## config.mk

```make
export PLATFORM = ihp-sg13g2
export DESIGN_NAME = cpu_mem_ctrl_flat
export DESIGN_NICKNAME = d
export VERILOG_FILES = /design/src/rtl/cpu_mem_pkg.sv /design/src/rtl/cpu_mem_if.sv /design/src/rtl/cpu_mem_ram.sv /design/src/rtl/cpu_mem_ctrl.sv /design/src/flat_wrapper.sv
export SDC_FILE = /design/constraint.sdc
export NUM_CORES = 1
export LEC_CHECK = 0
export BUFFER_PORTS_ARGS = -buffer_cell sg13g2_buf_4
export CAP_MARGIN = 20
export CORE_MARGIN = 20
export CORE_UTILIZATION = 40
export CTS_CLUSTER_DIAMETER = 80
export CTS_CLUSTER_SIZE = 8
export DETAILED_ROUTE_END_ITERATION = 16
export GPL_TIMING_DRIVEN = 0
export HOLD_SLACK_MARGIN = 0.06
export PLACE_DENSITY = 0.64
export SLEW_MARGIN = 25
export SYNTH_ARGS = -nofsm -noshare
export SYNTH_HDL_FRONTEND = slang
export SYNTH_SLANG_ARGS = --single-unit
```

## constraint.sdc

```tcl
create_clock -name clk -period 2.8 [get_ports clk]
set_input_delay 0.14 -clock clk [delete_from_list [all_inputs] [get_ports clk]]
set_output_delay 0.14 -clock clk [all_outputs]
set_load 0.03 [all_outputs]
```

## src/rtl/cpu_mem_pkg.sv

```systemverilog
// Shared types and address-map helpers for the cpu memory/I-O controller.
package cpu_mem_pkg;

   localparam int unsigned WAIT_CNT_W = 4;

   typedef enum logic [1:0] {
      IDLE = 2'd0,
      WAIT = 2'd1,
      RESP = 2'd2
   } state_t;

   function automatic int unsigned io_base(input int unsigned aw, input int unsigned nch);
      return (32'd1 << aw) - nch;
   endfunction

   function automatic logic is_io(input int unsigned a, input int unsigned base);
      return a >= base;
   endfunction

   function automatic int unsigned io_index(input int unsigned a, input int unsigned base);
      return a - base;
   endfunction

endpackage

```

## src/rtl/cpu_mem_if.sv

```systemverilog
// Core-side request/response bus of the memory controller.
interface cpu_mem_if #(
   parameter int ADDR_WIDTH = 6,
   parameter int DATA_WIDTH = 16
);
   logic                  req;
   logic                  we;
   logic [ADDR_WIDTH-1:0] addr;
   logic [DATA_WIDTH-1:0] wdata;
   logic [DATA_WIDTH-1:0] rdata;
   logic                  ready;

   modport master (output req, we, addr, wdata, input rdata, ready);
   modport slave  (input req, we, addr, wdata, output rdata, ready);
endinterface

```

## src/rtl/cpu_mem_ram.sv

```systemverilog
// Single-port synchronous RAM; read data is registered and held while idle.
module cpu_mem_ram #(
   parameter int ADDR_WIDTH = 6,
   parameter int DATA_WIDTH = 16
) (
   input  logic                  clk,
   input  logic                  en,
   input  logic                  we,
   input  logic [ADDR_WIDTH-1:0] addr,
   input  logic [DATA_WIDTH-1:0] wdata,
   output logic [DATA_WIDTH-1:0] rdata
);
   logic [DATA_WIDTH-1:0] mem_r [2**ADDR_WIDTH];

   // Write or read one word per enabled cycle; contents are never reset.
   always_ff @(posedge clk) begin
      if (en) begin
         if (we) begin
            mem_r[addr] <= wdata;
         end else begin
            rdata <= mem_r[addr];
         end
      end
   end
endmodule

```

## src/rtl/cpu_mem_ctrl.sv

```systemverilog
// Memory/I-O controller: wait-state FSM, RAM, mapped I/O channels.
// Optional write protection of the low RAM region via `WRITE_PROTECT_EN.
module cpu_mem_ctrl
   import cpu_mem_pkg::*;
#(
   parameter int ADDR_WIDTH  = 6,
   parameter int DATA_WIDTH  = 16,
   parameter int WAIT_STATES = 1,
   parameter int IO_CHANNELS = 2,
   parameter int PROTECT_TOP = 8
) (
   input  logic                              clk,
   input  logic                              rst,
   cpu_mem_if.slave                          bus,
   input  logic [IO_CHANNELS*DATA_WIDTH-1:0] io_in,
   input  logic [IO_CHANNELS-1:0]            io_in_valid,
   output logic [IO_CHANNELS-1:0]            io_in_ack,
   output logic [IO_CHANNELS*DATA_WIDTH-1:0] io_out,
   output logic [IO_CHANNELS-1:0]            io_out_valid,
   output logic                              err
);
   localparam int unsigned IO_BASE = io_base(ADDR_WIDTH, IO_CHANNELS);
   localparam logic [WAIT_CNT_W-1:0] CNT_INIT = WAIT_CNT_W'(WAIT_STATES);

   state_t                  state_r, state_nxt_s;
   logic [WAIT_CNT_W-1:0]   cnt_r, cnt_nxt_s;
   logic                    we_r;
   logic [ADDR_WIDTH-1:0]   addr_r;
   logic [DATA_WIDTH-1:0]   wdata_r;

   logic                    eff_we_s;
   logic [ADDR_WIDTH-1:0]   eff_addr_s;
   logic [DATA_WIDTH-1:0]   eff_wdata_s;
   logic                    acc_io_s;
   logic [IO_CHANNELS-1:0]  ch_onehot_s;
   logic [DATA_WIDTH-1:0]   io_word_s;
   logic                    stall_s;
   logic                    prot_region_s;
   logic                    prot_s;
   logic                    enter_resp_s;
   logic                    ram_en_s;
   logic [DATA_WIDTH-1:0]   ram_rdata_s;

   logic                    ready_r;
   logic                    err_r;
   logic                    src_ram_r;
   logic [DATA_WIDTH-1:0]   io_rdata_r;
   logic [IO_CHANNELS-1:0]  io_in_ack_r;
   logic [IO_CHANNELS-1:0]  io_out_valid_r;
   logic [IO_CHANNELS*DATA_WIDTH-1:0] io_out_r;

   // In IDLE the live bus is the access being accepted; afterwards the latched copy.
   assign eff_we_s    = (state_r == IDLE) ? bus.we    : we_r;
   assign eff_addr_s  = (state_r == IDLE) ? bus.addr  : addr_r;
   assign eff_wdata_s = (state_r == IDLE) ? bus.wdata : wdata_r;
   assign acc_io_s    = is_io(32'(eff_addr_s), IO_BASE);

   // Channel decode and selected input word.
   always_comb begin
      ch_onehot_s = '0;
      io_word_s   = '0;
      for (int i = 0; i < IO_CHANNELS; i++) begin
         ch_onehot_s[i] = acc_io_s && (io_index(32'(eff_addr_s), IO_BASE) == 32'(i));
         io_word_s      = io_word_s | (io_in[i*DATA_WIDTH +: DATA_WIDTH] & {DATA_WIDTH{ch_onehot_s[i]}});
      end
   end

   assign stall_s       = acc_io_s && !eff_we_s && ((io_in_valid & ch_onehot_s) == '0);
   assign prot_region_s = !acc_io_s && eff_we_s && (int'(eff_addr_s) < PROTECT_TOP);
`ifdef WRITE_PROTECT_EN
   assign prot_s = prot_region_s;
`else
   assign prot_s = 1'b0 & prot_region_s;
`endif

   // State and wait-counter registers.
   always_ff @(posedge clk or posedge rst) begin
      if (rst) begin
         state_r <= IDLE;
         cnt_r   <= '0;
      end else begin
         state_r <= state_nxt_s;
         cnt_r   <= cnt_nxt_s;
      end
   end

   // Next-state logic; an I/O read with no input word parks in WAIT.
   always_comb begin
      state_nxt_s = state_r;
      cnt_nxt_s   = cnt_r;
      case (state_r)
         IDLE: begin
            if (bus.req) begin
               if ((WAIT_STATES == 0) && !stall_s) begin
                  state_nxt_s = RESP;
                  cnt_nxt_s   = '0;
               end else begin
                  state_nxt_s = WAIT;
                  cnt_nxt_s   = CNT_INIT;
               end
            end else begin
               state_nxt_s = IDLE;
            end
         end
         WAIT: begin
            if (cnt_r > 4'd1) begin
               cnt_nxt_s = cnt_r - 4'd1;
            end else begin
               cnt_nxt_s   = '0;
               state_nxt_s = stall_s ? WAIT : RESP;
            end
         end
         RESP:    state_nxt_s = IDLE;
         default: state_nxt_s = IDLE;
      endcase
   end

   assign enter_resp_s = (state_nxt_s == RESP) && !rst;
   assign ram_en_s     = enter_resp_s && !acc_io_s && !prot_s;

   // Capture the request when it is accepted.
   always_ff @(posedge clk or posedge rst) begin
      if (rst) begin
         we_r    <= 1'b0;
         addr_r  <= '0;
         wdata_r <= '0;
      end else if ((state_r == IDLE) && bus.req) begin
         we_r    <= bus.we;
         addr_r  <= bus.addr;
         wdata_r <= bus.wdata;
      end
   end

   // Response pulses and I/O registers, all updated on the edge entering RESP.
   always_ff @(posedge clk or posedge rst) begin
      if (rst) begin
         ready_r        <= 1'b0;
         err_r          <= 1'b0;
         src_ram_r      <= 1'b0;
         io_rdata_r     <= '0;
         io_in_ack_r    <= '0;
         io_out_valid_r <= '0;
         io_out_r       <= '0;
      end else begin
         ready_r        <= enter_resp_s;
         err_r          <= enter_resp_s && prot_s;
         io_in_ack_r    <= (enter_resp_s && !eff_we_s) ? ch_onehot_s : '0;
         io_out_valid_r <= (enter_resp_s &&  eff_we_s) ? ch_onehot_s : '0;
         if (enter_resp_s && !eff_we_s) begin
            src_ram_r <= !acc_io_s;
            if (acc_io_s) begin
               io_rdata_r <= io_word_s;
            end
         end
         for (int i = 0; i < IO_CHANNELS; i++) begin
            if (enter_resp_s && eff_we_s && ch_onehot_s[i]) begin
               io_out_r[i*DATA_WIDTH +: DATA_WIDTH] <= eff_wdata_s;
            end
         end
      end
   end

   cpu_mem_ram #(
      .ADDR_WIDTH (ADDR_WIDTH),
      .DATA_WIDTH (DATA_WIDTH)
   ) u_ram (
      .clk   (clk),
      .en    (ram_en_s),
      .we    (eff_we_s),
      .addr  (eff_addr_s),
      .wdata (eff_wdata_s),
      .rdata (ram_rdata_s)
   );

   assign bus.rdata    = src_ram_r ? ram_rdata_s : io_rdata_r;
   assign bus.ready    = ready_r;
   assign io_in_ack    = io_in_ack_r;
   assign io_out       = io_out_r;
   assign io_out_valid = io_out_valid_r;
   assign err          = err_r;
endmodule

```

## src/flat_wrapper.sv

```systemverilog
// flat-port wrapper written by rule: the top's interface ports become plain ports
module cpu_mem_ctrl_flat import cpu_mem_pkg::*;
#(
   parameter int ADDR_WIDTH  = 6,
   parameter int DATA_WIDTH  = 16,
   parameter int WAIT_STATES = 1,
   parameter int IO_CHANNELS = 2,
   parameter int PROTECT_TOP = 8
)
  (clk, rst, io_in, io_in_valid, io_in_ack, io_out, io_out_valid, err, bus_req, bus_we, bus_addr, bus_wdata, bus_rdata, bus_ready);
  cpu_mem_if #(.ADDR_WIDTH(ADDR_WIDTH), .DATA_WIDTH(DATA_WIDTH)) bus_i ();
  input  logic clk;
  input  logic rst;
  input  logic [IO_CHANNELS*DATA_WIDTH-1:0] io_in;
  input  logic [IO_CHANNELS-1:0] io_in_valid;
  output logic [IO_CHANNELS-1:0] io_in_ack;
  output logic [IO_CHANNELS*DATA_WIDTH-1:0] io_out;
  output logic [IO_CHANNELS-1:0] io_out_valid;
  output logic err;
  input wire logic [$bits(bus_i.req)-1:0] bus_req;
  input wire logic [$bits(bus_i.we)-1:0] bus_we;
  input wire logic [$bits(bus_i.addr)-1:0] bus_addr;
  input wire logic [$bits(bus_i.wdata)-1:0] bus_wdata;
  output wire logic [$bits(bus_i.rdata)-1:0] bus_rdata;
  output wire logic [$bits(bus_i.ready)-1:0] bus_ready;
  assign bus_i.req = bus_req;
  assign bus_i.we = bus_we;
  assign bus_i.addr = bus_addr;
  assign bus_i.wdata = bus_wdata;
  assign bus_rdata = bus_i.rdata;
  assign bus_ready = bus_i.ready;
  cpu_mem_ctrl #(.ADDR_WIDTH(ADDR_WIDTH), .DATA_WIDTH(DATA_WIDTH), .WAIT_STATES(WAIT_STATES), .IO_CHANNELS(IO_CHANNELS), .PROTECT_TOP(PROTECT_TOP)) u_core (.clk(clk), .rst(rst), .bus(bus_i), .io_in(io_in), .io_in_valid(io_in_valid), .io_in_ack(io_in_ack), .io_out(io_out), .io_out_valid(io_out_valid), .err(err));
endmodule
```

# --- Yosys cells after proc, flatten, opt, wreduce, memory -nomap -nowiden ---
# Memories as Yosys holds them, arrays and structs flattened. A register that Yosys moved wholly into a read port is not among the register bits.
# Index checks and enable logic that the tools add are counted.
# Widths: inputs -> output; s select.
op_classes:
  bitwise_logic: 5
  n_lt_le_gt_ge: 2
  n_reduce_logical: 21
  muxes: 16
  n_addsub: 2
  n_eq_ne: 4
op_table:
  columns: ["cell", "count"]
  rows:
  - ["$and 16x16->16", 2]
  - ["$eq 32x1->1 const B", 1]
  - ["$logic_not 32->1", 1]
  - ["$mux 16", 2]
  - ["$or 16x16->16", 1]
  - ["$logic_and 1x1->1", 11]
  - ["$mux 2", 4]
  - ["$mux 4", 2]
  - ["$pmux 4 s2", 1]
  - ["$sub 6x6->7 const B", 1]
  - ["$ge 6x6->1 const B", 1]
  - ["$mux 6", 1]
  - ["$reduce_and 2->1", 3]
  - ["$mux 1", 5]
  - ["$gt 4x1->1 const B", 1]
  - ["$logic_not 2->1", 2]
  - ["$pmux 2 s2", 1]
  - ["$sub 4x1->4 const B", 1]
  - ["$logic_not 1->1", 3]
  - ["$and 2x2->2", 1]
  - ["$eq 2x1->1 const B", 1]
  - ["$eq 2x2->1 const B", 1]
  - ["$ne 2x2->1 const B", 1]
  - ["$reduce_bool 2->1", 1]
  - ["$not 1->1", 1]
totals:
  in_bits: 60
  regBits: 83
  output_inout_bits: 54
  memories: 1
  word_cells: 63
  ramBits: 1024
mem_list:
  columns: ["memory", "depth", "width", "read_ports", "rd_ports_with_merged_regs", "write_ports", "line", "text"]
  rows:
  - ["u_core.u_ram.mem_r", 64, 16, 1, 1, 1, "cpu_mem_ram.sv:13", "logic [DATA_WIDTH-1:0] mem_r [2**ADDR_WIDTH];"]

# --- Longest topological paths before layout ---
depth:
  ltp_word: 16
  ltp_mapped: 17
  depth_no_buf: 8

# --- Hierarchy ---
# Synthesis repeated with hierarchy kept, for this count alone.
hier_totals:
  cells_unflattened: 4034
  hier_area_um2: 97835.1
modules_own_cells:
  columns: ["module", "cells_each", "area_each_um2", "instances"]
  rows:
  - ["cpu_mem_ram", 3656, 90639.9, 1]
  - ["cpu_mem_ctrl", 378, 7195.2, 1]

# --- Worst setup path after synthesis ---
# OpenSTA, ideal clock, no wires.
synth_timing:
  path_type: "register -> register"
  startpoint: "register u_core.state_r[0]"
  endpoint: "memory u_core.u_ram.mem_r[12][15]"
  required_ps: 2670
  n_path_buf: 9
  synth_period_minus_slack_ps: 1696
  setup_slack_ps: 1104
  arrival_time_ps: 1565
  stages_incl_launch_ff: 17
  cell_sequence: "dfrbpq_1 -> buf_16 -> or2_1 -> buf_4 -> mux2_1 -> buf_4 -> buf_8 -> nand3_1 -> buf_4 -> nand4_1 -> buf_4 -> nor2_2 -> buf_8 -> nand2_2 -> buf_8 -> buf_16 -> o21ai_1"
synth_via:
  elab_chain_len: 16
  word_cells_on_any_way: 26
  classes_between: "1 x add/sub; 1 x order compare; 3 x eq/ne; 9 x mux; 1 x bitwise; 11 x reduce/logical"
synth_rtl:
  columns: ["element", "line", "text"]
  rows:
  - ["start: declaration", "cpu_mem_ctrl.sv:25", "state_t state_r, state_nxt_s;"]
  - ["start signal: assignment", "cpu_mem_ctrl.sv:82", "state_r <= state_nxt_s;"]
  - ["$logic_not 2->1", null, null]
  - ["$mux 6", "cpu_mem_ctrl.sv:54", "assign eff_addr_s = (state_r == IDLE) ? bus.addr : addr_r;"]
  - ["$sub 6x6->7", "cpu_mem_pkg.sv:21", "return a - base;"]
  - ["$eq 32x1->1 / $logic_not 32->1 (equally long branches)", "cpu_mem_ctrl.sv:63", "ch_onehot_s[i] = acc_io_s && (io_index(32'(eff_addr_s), IO_BASE) == 32'(i));"]
  - ["$logic_and 1x1->1", "cpu_mem_ctrl.sv:63", null]
  - ["$and 2x2->2", "cpu_mem_ctrl.sv:68", "assign stall_s = acc_io_s && !eff_we_s && ((io_in_valid & ch_onehot_s) == '0);"]
  - ["$logic_not 2->1", "cpu_mem_ctrl.sv:68", null]
  - ["$logic_and 1x1->1", "cpu_mem_ctrl.sv:68", null]
  - ["$mux 2", "cpu_mem_ctrl.sv:110", "state_nxt_s = stall_s ? WAIT : RESP;"]
  - ["$mux 2", "cpu_mem_ctrl.sv:106", "if (cnt_r > 4'd1) begin"]
  - ["$pmux 2 s2", "cpu_mem_ctrl.sv:91", "case (state_r)"]
  - ["$eq 2x2->1", "cpu_mem_ctrl.sv:118", "assign enter_resp_s = (state_nxt_s == RESP) && !rst;"]
  - ["$logic_and 1x1->1", "cpu_mem_ctrl.sv:118", null]
  - ["$logic_and 1x1->1", "cpu_mem_ctrl.sv:119", "assign ram_en_s = enter_resp_s && !acc_io_s && !prot_s;"]
  - ["$mux 1", "cpu_mem_ram.sv:17", "if (en) begin"]
  - ["$mux 1 (implied by the code)", "cpu_mem_ram.sv:19", "mem_r[addr] <= wdata;"]
  - ["end: declaration", "cpu_mem_ram.sv:13", null]
# Several ways; a longest one is shown, not always the timed one.

# --- Worst setup path in the final report ---
layout_timing:
  startpoint: "register u_core.state_r[0]"
  endpoint: "register u_core.u_ram.rdata[2], read port of u_core.u_ram.mem_r"
layout_via:
  elab_chain_len: 15
  word_cells_on_any_way: 24
  classes_between: "1 x add/sub; 1 x order compare; 3 x eq/ne; 5 x mux; 2 x bitwise; 12 x reduce/logical"
layout_rtl:
  columns: ["element", "line", "text"]
  rows:
  - ["$logic_not 2->1", "cpu_mem_ctrl.sv:53, cpu_mem_ctrl.sv:54, cpu_mem_ctrl.sv:91", null]
  - ["$mux 6", "cpu_mem_ctrl.sv:54", null]
  - ["$sub 6x6->7", "cpu_mem_pkg.sv:21", null]
  - ["$eq 32x1->1 / $logic_not 32->1 (equally long branches)", "cpu_mem_ctrl.sv:63", null]
  - ["$logic_and 1x1->1", "cpu_mem_ctrl.sv:63", null]
  - ["$and 2x2->2", "cpu_mem_ctrl.sv:68", null]
  - ["$logic_not 2->1", "cpu_mem_ctrl.sv:68", null]
  - ["$logic_and 1x1->1", "cpu_mem_ctrl.sv:68", null]
  - ["$mux 2", "cpu_mem_ctrl.sv:110", null]
  - ["$mux 2", "cpu_mem_ctrl.sv:106", null]
  - ["$pmux 2 s2", "cpu_mem_ctrl.sv:91", null]
  - ["$eq 2x2->1", "cpu_mem_ctrl.sv:118", null]
  - ["$logic_and 1x1->1", "cpu_mem_ctrl.sv:118", null]
  - ["$logic_and 1x1->1", "cpu_mem_ctrl.sv:119", null]
  - ["$reduce_and 2->1 (no line)", null, null]
  - ["end: declaration", "cpu_mem_ram.sv:11", "output logic [DATA_WIDTH-1:0] rdata"]
# Several ways; a longest one is shown, not always the timed one.
# A chain may end at the register's enable or synchronous reset.

==> out/metrics.cfg <==
[power_and_ir_drop]
power_density_nw_per_um2 = 514
finalPower_w = 0.0623
leakage_nw = 8180
ir_worst_vdd_uv = 26400

[final_layout]
fillers = 12827
drive_gt1_frac = 0.142
fin_cells = 6873
regArea_sq_um = 53500
fin_area_sq_um = 121000
syn2layout_area_growth_pct = 26.4
nNetsFinal = 6914
layout_commonest_cell = dfrbpq_1
multiInputGateArea_sq_um = 33700
final_cell_mix = 1,089 x dfrbpq_1, 1,071 x nand2_1, 1,015 x o21ai_1

[floorplanning]
rows = 128
io_pins = 114
dieArea_sq_um = 281000
die_height_microns = 530
die_w_microns = 530
initial_core_util = 0.405
well_tap_count = 0
coreArea_sq_um = 237000

[drt]
wire_per_inst_microns = 50.7
wl_metal2_microns = 141000
route.metal3.wl_microns = 156000
wl_microns = 348000
drt-pass1-iter-count = 5
final_antenna_net_count = 0
vias = 47819
drt_iter0_drc = 5932
drc = 0
viasPerCell = 6.96
route.metal4.wl_microns = 44500

[clock_network]
cts_buffer_depth = 4
clk_latency_ns = 0.43
clkSinkCount = 1091
cts_tree = done
cts_max_level = 5
cts.clk_slew.worst_paths_ns = 0.02
cts_buffers = 188
cts_root_buffer = buf_16

[yosys]
synth_cells = 4976
yosys_warnings = 3
synth.distinct_cells = 33
synth_flop_cell = dfrbpq_1
yosysSeqAreaShare = 0.557
synth-seq-cells = 1091
synth_area_leaders = dfrbpq_1 56%, o21ai_1 9.6%, mux2_1 9.5%
synth_area_sq_um = 96000
yosysTopAreaCellShare = 0.557
yosysTopAreaCell = dfrbpq_1
syn_avg_cell_area_sq_um = 19.3

[critical_path]
reg2reg_depth = 15
cpMostUsedCell = buf_8
end_kind = flop
r2r-end = u_core.u_ram.rdata[2]
slowest_stage = nand4_1
critical_path_class = flop to flop
cp.arrival_ns = 3.23
crit_path_max_incr_delay_ns = 0.47
worstSetupStartpoint = u_core.state_r[0]
path_max_fanout = 8
crit_required_ns = 3.10
crit_path_start_kind = flop
r2r_start = u_core.state_r[0]
rrSetupSlack_ns = -0.13
crit_path_cell_trace = buf_16 -> nor2_2 -> buf_8 -> buf_2 -> mux2_1 -> buf_8 -> buf_2 -> buf_4 -> buf_4 -> buf_8 -> a22oi_1 -> nand3_1 -> a22oi_1 -> nand4_1 -> mux2_1

[hold_path]
hold_path_depth = 5
holdPathEnd = u_core.addr_r[0]
worst_hold_path_type = input pin to flop
min-delay-start = bus_addr[0]

[placed_design]
dp_cells = 6537
portBuffers = 108
place_area_sq_um = 108000
hpwl_microns = 272000
dp_slack_ns = -1.74
gp_congestion = 0.566

[grt]
grt_max_degree = 17
grt_pass1_vias = 43993
antenna_found_initial = 5
grt_pass1_wl_microns = 455000
grt_usage = 0.155
overflow = 0

[sta]
rsz0062_at_grt = yes
min_period_over_period = 1.05
fin_tns_setup_ns = -0.356
fmax_mhz = 341
drv_fanout = 2
slew_violations = 0
tightestPinTransition_ns = 0.709
finalWorstSetupSlack_ns = -0.134
post-route-min-period_ns = 2.93
finalSetupViolations = 5
hold_viol = 0
max_slew_margin = 0.717
fin_worst_skew_ns = 0.0190

[flow_run]
max-cap-violations = 0

[run_status]
status = complete, but fails checks
violations = max-fanout violations, negative setup slack

-- area by class of cell --
class / count / share of cell area
Sequential cell: 1091 / 0.441
Multi-Input combinational cell: 3303 / 0.278
Buffer: 555 / 0.0774
Clock buffer: 201 / 0.0750
Timing Repair Buffer: 690 / 0.0676
Tie cell: 1009 / 0.0604
Inverter: 16 / 0.000733
Clock inverter: 7 / 0.000404
Antenna cell: 1 / 0.0000449
-- report_power, final --
part / internal, W / switching (W) / total [W]
clock: 0.0104 / 0.00524 / 0.0157
combinational: 0.00678 / 0.0136 / 0.0204
sequential: 0.0252 / 0.00103 / 0.0262
total: 0.0424 / 0.0199 / 0.0623
-- synthesized netlist by cell type (all sizes together), types with 7 or more instances --
| library cell | instances |
|---|---|
| nor2 | 25 |
| a221oi | 22 |
| or2 | 7 |
| buf | 564 |
| mux2 | 504 |
| nand2b | 8 |
| a21oi | 80 |
| and2 | 43 |
| a21o | 20 |
| nand2 | 1144 |
| nand4 | 20 |
| inv | 16 |
| nor2b | 17 |
| o21ai | 1015 |
| dfrbpq | 1091 |
| nor3 | 21 |
| nand3 | 56 |
| a22oi | 307 |
-- state kept, by name (all words and copies together) (netlist names) --
| signal | flops |
|---|---|
| u_core.u_ram.rdata | 16 |
| u_core.io_rdata_r | 16 |
| u_core.io_out_valid | 2 |
| u_core.bus.ready | 1 |
| u_core.u_ram.mem_r | 992 |
| u_core.cnt_r | 4 |
| u_core.src_ram_r | 1 |
| u_core.io_out | 32 |
| u_core.state_r | 2 |
| u_core.addr_r | 6 |
| u_core.wdata_r | 16 |
| u_core.we_r | 1 |
| u_core.io_in_ack | 2 |
-- how the worst max path moves through the flow --
stage,depth (start not counted),end
detailed placement,18,u_core.u_ram.rdata[8]
global route,15,u_core.u_ram.rdata[2]
finish,15,u_core.u_ram.rdata[2]
floorplan,1,u_core.addr_r[0]
global placement,13,u_core.u_ram.rdata[8]
CTS,17,u_core.u_ram.rdata[8]
-- per-layer routing --
metal / share of wire / GRT usage
Metal2: 0.41 / 0.336
Metal3: 0.45 / 0.256
Metal4: 0.13 / 0.0310
Metal5: 0.017 / 0.00672
-- per-stage QoR --
| step | hold WS [ns] | utilization |
|---|---|---|
| floorplan | 0.262 | - |
| global placement | 0.270 | 0.443 |
| detailed placement | 0.275 | 0.456 |
| CTS | 0.110 | 0.507 |
| global route | 0.123 | 0.512 |
| finish | 0.246 | 0.512 |
-- cells by family (layout without fill, tap and decap cells) --
logic type,Yosys count,count (layout),synth area share
flops,1091,1091,0.557
simple gates,1355,1355,0.110
other cells,2,1010,0.000151
buf+inv,580,1469,0.0935
compound gates,1444,1444,0.144
mux,504,504,0.0953
-- repair_timing --
item,4_1_cts,5_1_grt
hold buffers,59,0
pin swaps,59,56
setup buffers,14,64
resized for setup,322,80
endpoints found under the setup margin,708,116
hold endpoints to repair,80,0
-- critical path: cells and delay by family, from the launching register on --
| kind | cells | cell delay, ns |
|---|---|---|
| buffers and inverters | 8 | 0.86 |
| AND/OR/NAND/NOR | 3 | 0.84 |
| flip-flops | 1 | 0.20 |
| AO/OA/AOI/OAI | 2 | 0.48 |
| multiplexers | 2 | 0.39 |
Note: power is estimated with default switching activity, not from simulation.
